[src/rtl/keypad_emulator.sv]
// keypad_emulator
//   Far end of a 4x3 keypad scan interface. Key codes arrive over a
//   valid/ready handshake into a small FIFO; each code is then "pressed"
//   for PRESS_CYCLES cycles and released for a gap before the next one.
//   While a key is pressed, the sense line of its column follows the scan
//   line of its row, combinationally, just like a physical switch.
//
//   Optional feature macro: KEYPAD_EMU_SCANCHK_EN
//     defined   : scan_err latches high if {A,B,C,D} is ever not one-hot
//                 after reset release (cleared only by reset)
//     undefined : checker absent, scan_err tied low
//
// Ports
//   sys_clk, sys_rst_n : clock, async active-low reset
//   A,B,C,D            : scan lines (rows 1-3, 4-6, 7-9, a-c)
//   E,F,G              : sense lines (columns 1/4/7/a, 2/5/8/b, 3/6/9/c)
//   key_valid/key_code : key code offer (legal 0x1..0xC)
//   key_ready          : FIFO not full
//   busy               : FSM active or FIFO non-empty
//   cur_code           : key being pressed, 0xF when none
//   code_err           : one-cycle pulse for an accepted illegal code
//   scan_err           : sticky scan-protocol violation
//
// State table
//   S_IDLE  | no key pressed; pops the FIFO head when one is queued
//   S_PRESS | key held pressed; counts PRESS_CYCLES
//   S_GAP   | key released; counts GAP_CYCLES before returning to idle

module keypad_emulator #(
  parameter int PRESS_CYCLES = 8000,
  parameter int GAP_CYCLES   = 8000,
  parameter int DEPTH        = 4
) (
  input  logic       sys_clk,
  input  logic       sys_rst_n,
  input  logic       A,
  input  logic       B,
  input  logic       C,
  input  logic       D,
  output logic       E,
  output logic       F,
  output logic       G,
  input  logic       key_valid,
  input  logic [3:0] key_code,
  output logic       key_ready,
  output logic       busy,
  output logic [3:0] cur_code,
  output logic       code_err,
  output logic       scan_err
);

  localparam int MAXC = (PRESS_CYCLES > GAP_CYCLES) ? PRESS_CYCLES : GAP_CYCLES;
  localparam int CW   = $clog2(MAXC + 1);
  localparam int AW   = $clog2(DEPTH);

  localparam logic [CW-1:0] PRESS_TC = CW'(PRESS_CYCLES - 1);
  localparam logic [CW-1:0] GAP_TC   = CW'(GAP_CYCLES - 1);
  localparam logic [AW:0]   FULL_CNT = (AW + 1)'(DEPTH);

  localparam logic [1:0] S_IDLE  = 2'd0;
  localparam logic [1:0] S_PRESS = 2'd1;
  localparam logic [1:0] S_GAP   = 2'd2;

  localparam logic [3:0] NO_KEY = 4'hF;

  logic [3:0]    r_mem [DEPTH];
  logic [AW-1:0] r_wr_ptr;
  logic [AW-1:0] r_rd_ptr;
  logic [AW:0]   r_count;
  logic [1:0]    r_state;
  logic [CW-1:0] r_cnt;
  logic [3:0]    r_cur;
  logic          r_code_err;

  logic w_full;
  logic w_empty;
  logic w_accept;
  logic w_legal;
  logic w_push;
  logic w_pop;

  assign w_full   = (r_count == FULL_CNT);
  assign w_empty  = (r_count == '0);
  assign w_accept = key_valid && !w_full;
  assign w_legal  = (key_code >= 4'h1) && (key_code <= 4'hC);
  // Illegal codes complete the handshake but never reach the FIFO.
  assign w_push   = w_accept && w_legal;
  assign w_pop    = (r_state == S_IDLE) && !w_empty;

  assign key_ready = !w_full;
  assign busy      = (r_state != S_IDLE) || !w_empty;
  assign cur_code  = r_cur;
  assign code_err  = r_code_err;

  always_ff @(posedge sys_clk) begin
    if (w_push) r_mem[r_wr_ptr] <= key_code;
  end

  always_ff @(posedge sys_clk or negedge sys_rst_n) begin
    if (!sys_rst_n) begin
      r_wr_ptr   <= '0;
      r_rd_ptr   <= '0;
      r_count    <= '0;
      r_code_err <= 1'b0;
    end else begin
      r_code_err <= w_accept && !w_legal;
      if (w_push) r_wr_ptr <= r_wr_ptr + 1'b1;
      if (w_pop)  r_rd_ptr <= r_rd_ptr + 1'b1;
      case ({w_push, w_pop})
        2'b10:   r_count <= r_count + 1'b1;
        2'b01:   r_count <= r_count - 1'b1;
        default: r_count <= r_count;
      endcase
    end
  end

  always_ff @(posedge sys_clk or negedge sys_rst_n) begin
    if (!sys_rst_n) begin
      r_state <= S_IDLE;
      r_cnt   <= '0;
      r_cur   <= NO_KEY;
    end else begin
      case (r_state)
        S_IDLE: begin
          if (w_pop) begin
            r_cur   <= r_mem[r_rd_ptr];
            r_cnt   <= '0;
            r_state <= S_PRESS;
          end
        end
        S_PRESS: begin
          if (r_cnt == PRESS_TC) begin
            r_cur   <= NO_KEY;
            r_cnt   <= '0;
            r_state <= S_GAP;
          end else begin
            r_cnt <= r_cnt + 1'b1;
          end
        end
        S_GAP: begin
          if (r_cnt == GAP_TC) begin
            r_cnt   <= '0;
            r_state <= S_IDLE;
          end else begin
            r_cnt <= r_cnt + 1'b1;
          end
        end
        default: begin
          r_cur   <= NO_KEY;
          r_cnt   <= '0;
          r_state <= S_IDLE;
        end
      endcase
    end
  end

  // Switch matrix: row = (code-1)/3 selects the scan line, column =
  // (code-1)%3 selects the sense line. Purely combinational.
  always_comb begin
    E = 1'b0;
    F = 1'b0;
    G = 1'b0;
    case (r_cur)
      4'h1: E = A;
      4'h2: F = A;
      4'h3: G = A;
      4'h4: E = B;
      4'h5: F = B;
      4'h6: G = B;
      4'h7: E = C;
      4'h8: F = C;
      4'h9: G = C;
      4'hA: E = D;
      4'hB: F = D;
      4'hC: G = D;
      default: ;
    endcase
  end

`ifdef KEYPAD_EMU_SCANCHK_EN
  logic [3:0] w_scan;
  logic       w_onehot;
  logic       r_scan_err;

  assign w_scan   = {A, B, C, D};
  assign w_onehot = (w_scan != 4'd0) && ((w_scan & (w_scan - 4'd1)) == 4'd0);

  always_ff @(posedge sys_clk or negedge sys_rst_n) begin
    if (!sys_rst_n)     r_scan_err <= 1'b0;
    else if (!w_onehot) r_scan_err <= 1'b1;
  end

  assign scan_err = r_scan_err;
`else
  assign scan_err = 1'b0;
`endif

endmodule

[config.mk]
export PLATFORM = ihp-sg13g2
export DESIGN_NAME = keypad_emulator
export DESIGN_NICKNAME = d
export VERILOG_FILES = /design/src/rtl/keypad_emulator.sv
export SDC_FILE = /design/constraint.sdc
export NUM_CORES = 1
export LEC_CHECK = 0
export ABC_AREA = 1
export BUFFER_PORTS_ARGS = -buffer_cell sg13g2_buf_4
export CORE_UTILIZATION = 59
export DETAILED_ROUTE_END_ITERATION = 6
export GPL_TIMING_DRIVEN = 0
export PLACE_DENSITY = 0.82
export SLEW_MARGIN = 20
export SYNTH_ARGS = -nofsm -noshare
export SYNTH_HDL_FRONTEND = slang
export SYNTH_SLANG_ARGS = --single-unit
[constraint.sdc]
create_clock -name sys_clk -period 1.3 [get_ports sys_clk]
set_clock_uncertainty 0.2 [all_clocks]
set_input_delay 0.195 -clock sys_clk [delete_from_list [all_inputs] [get_ports sys_clk]]
set_output_delay 0.195 -clock sys_clk [all_outputs]
set_load 0.005 [all_outputs]
==> results_dict.tcl <==
set metrics [dict create \
    n_antenna_cell 0 \
    h-tree-depth 3 \
    yosys_most_used_dff "dfrbpq_1" \
    via_count 2101 \
    setup_viol_count_final 3 \
    routed_via_density 5.63 \
    post-synth-top-count-cell "nand2_1" \
    synth_common_cells "54 x nand2_1, 43 x dfrbpq_1, 38 x inv_1, 29 x nand3_1, 23 x o21ai_1" \
    critPathCaptureType "output pin" \
    yosysTopAreaCell "dfrbpq_1" \
    syn_area_um2 4180 \
    antenna_found_initial 0 \
    clk_path_buf_depth 2 \
    crit_type "reg -> out" \
    grt_pass1_wl_um 11400 \
    synth.distinct_cells 24 \
    cellPowerDensity_nw_per_um2 668 \
    dieArea_um2 14200 \
    num_rows 21 \
    fin_crit_sh_pct 103 \
    cts.sinks 43 \
    initial_core_util_pct 63.0 \
    hold_violations 0 \
    worstPathMaxFanout 6 \
    cts_made_buffers 9 \
    fp.dieH_um 119 \
    nWellTaps 0 \
    worstPathRequired_ns 0.90 \
    critPathLaunchType "flip-flop" \
    gp_congestion 0.482 \
    drt_wl_total_um 7210 \
    fill_cells 294 \
    slew_headroom_pct 90.4 \
    cpMaxStageDelayCell "dfrbpq_2" \
    p_sw_share_pct 20.2 \
    status "finished, violations left" \
    drt_pass1_iterations 4 \
    track_usage_pct 7.25 \
    cts-root-buf "buf_4" \
    power.internal_mw 2.72 \
    grt_max_degree 9 \
    drc_errors 0 \
    irDropWorstVdd_mv 9.90 \
    hpwl_um 5020 \
    drv_fanout 0 \
    path_clk_slew_ns 0.05 \
    die_w_um 119 \
    fin_nets 381 \
    wl_per_cell_um 19.3 \
    slew_violations 0 \
    worst_slack_ns -0.0370 \
    fmax_ghz 0.748 \
    syn_to_final_growth_pct 22.2 \
    coreArea_um2 6630 \
    p_clk_share_pct 16.7 \
    cts_tree "done" \
    ioPinCount 22 \
    fin_tns_setup_ns -0.0719 \
    rsz0062_at_grt "yes" \
    overflow 0 \
    timing.final.crit_period_ns 1.34 \
    first_global_vias 1979 \
    hold_depth 3 \
    drtAntennaViolNets 0 \
    syn_area_per_cell_um2 14.4 \
    synth_top_area_share_pct 50.4 \
    hold_path_class "in -> reg" \
    critPathMaxStageDelay_ns 0.22 \
    syn_inst 290 \
    clock_latency_ns 0.23 \
    dpl_worst_slack_ns -0.0677 \
    pwr-share-comb_pct 16.4 \
    path_cells "nand3_1 -> buf_4 -> nor3_2 -> nor2_1 -> nand3_1 -> buf_4" \
    synth_seq_cells 43 \
    first_iter_violations 79 \
    p_switching_mw 0.690 \
    p_seq_share_pct 66.9 \
    arrival_ns 0.94 \
    worst_pin_slew_ns 0.240 \
    yosysSeqAreaShare_pct 50.4 \
    drive_gt1_share_pct 20.1 \
    synth.area.top_cells "dfrbpq_1 50%, nand2_1 9.4%, nand3_1 6.3%, o21ai_1 5.0%, inv_1 5.0%" \
    port_buffers 20 \
    r2r_slack_ns 0.04 \
    ys_warn_count 1 \
    maxCapViolations 0 \
    rr_worst_depth 7 \
    p_leak_nw 128 \
    violations "setup timing" \
]
worst paths after layout:
check,endpoint,start
worst max-delay path,F,cur_code[3]
min in group asynchronous,r_cnt[6],sys_rst_n
worst max register to register,r_mem[3][0],r_count[0]
max in group asynchronous,r_wr_ptr[1],sys_rst_n
worst min register to register,r_mem[1][0],r_mem[1][0]
worst min-delay path,r_mem[2][1],key_code[1]
worst max-delay path, delay by kind of cell (launching register included):
family	cells	cell delay, ns
AND/OR/NAND/NOR	4	0.30
flip-flops	1	0.22
buffers and inverters	2	0.19
kinds of logic after synthesis:
kind of cell	after synthesis	synth area share [%]
AOI/OAI and AO/OA	36	8.12
other	2	0.348
buffers and inverters	43	6.30
DFF	43	50.4
xor gates and xnor gates	7	2.43
and+or+nand+nor	159	32.4
flip-flops by register name, indices dropped and copies added (netlist names):
register and cells:
r_mem 16, r_cnt 13, cur_code 4, r_count 3, r_rd_ptr 2, r_state 2
r_wr_ptr 2, code_err 1
layer usage:
layer   up-vias  routed length, um  global-route usage (%)  part of all wire, %
Metal4        4                255                       0                  3.5
Metal2      926               3900                    19.2                   54
Metal3       59               3050                    10.9                   42
Metal5        -                 10                       0                 0.14
Metal1     1112                  -                       -                    -
stage by stage:
stage          cell area, um2  std cells  hold slack, ns  power [mW]  utilization [%]
6_report                 5100        373         0.00650        3.41             77.0
5_1_grt                  5100        373         0.00306        3.56             77.0
4_1_cts                  4930        357         0.00200        3.39             74.4
3_5_place_dp             4630        332          0.0787        2.79             69.8
3_3_place_gp             4580        325          0.0735        2.76             69.0
2_1_floorplan            4290        305          0.0605        2.64                -
what timing repair did:
action | in CTS | in global routing
pin swaps | 8 | 18
hold buffers | 2 | 0
resized for setup | 13 | 17
setup buffers | 9 | 16
hold endpoints to repair | 3 | 0
endpoints found under the setup margin | 14 | 31
layout make-up:
cell class                      instances  area (um2)  share of cell area, %
Multi-Input combinational cell        202        1830                   35.8
Buffer                                  4        45.4                  0.889
Timing Repair Buffer                   54         591                   11.6
Clock buffer                            9         131                   2.56
Clock inverter                          5        27.2                  0.533
Inverter                               39         232                   4.55
Tie cell                               17         123                   2.42
Sequential cell                        43        2120                   41.6
layout by cell type, fill, tap and decap left out, types with 2 or more instances in the layout:
cell,n
nor3_1,9
dfrbpq_1,33
nor3_2,4
inv_1,41
nand2_2,10
a21oi_1,10
o21ai_1,23
nand3_1,29
dfrbpq_2,10
buf_4,32
tiehi,16
nor2_1,21
dlygate4sd3_1,2
buf_2,8
xnor2_1,7
nor2_2,5
nor2b_1,4
nand2b_1,15
buf_1,24
nand4_1,5
nand3b_1,3
nand2_1,53
power groups by stage:
stage,Clock [mW],Sequential [mW],Combinational (mW)
finish,0.568,2.28,0.560
global route,0.637,2.30,0.623
CTS,0.582,2.28,0.521
detailed placement,0,2.30,0.494
global placement,0,2.29,0.472
floorplan,0,2.27,0.371
No activity file was read; power rests on OpenSTA's default activity.
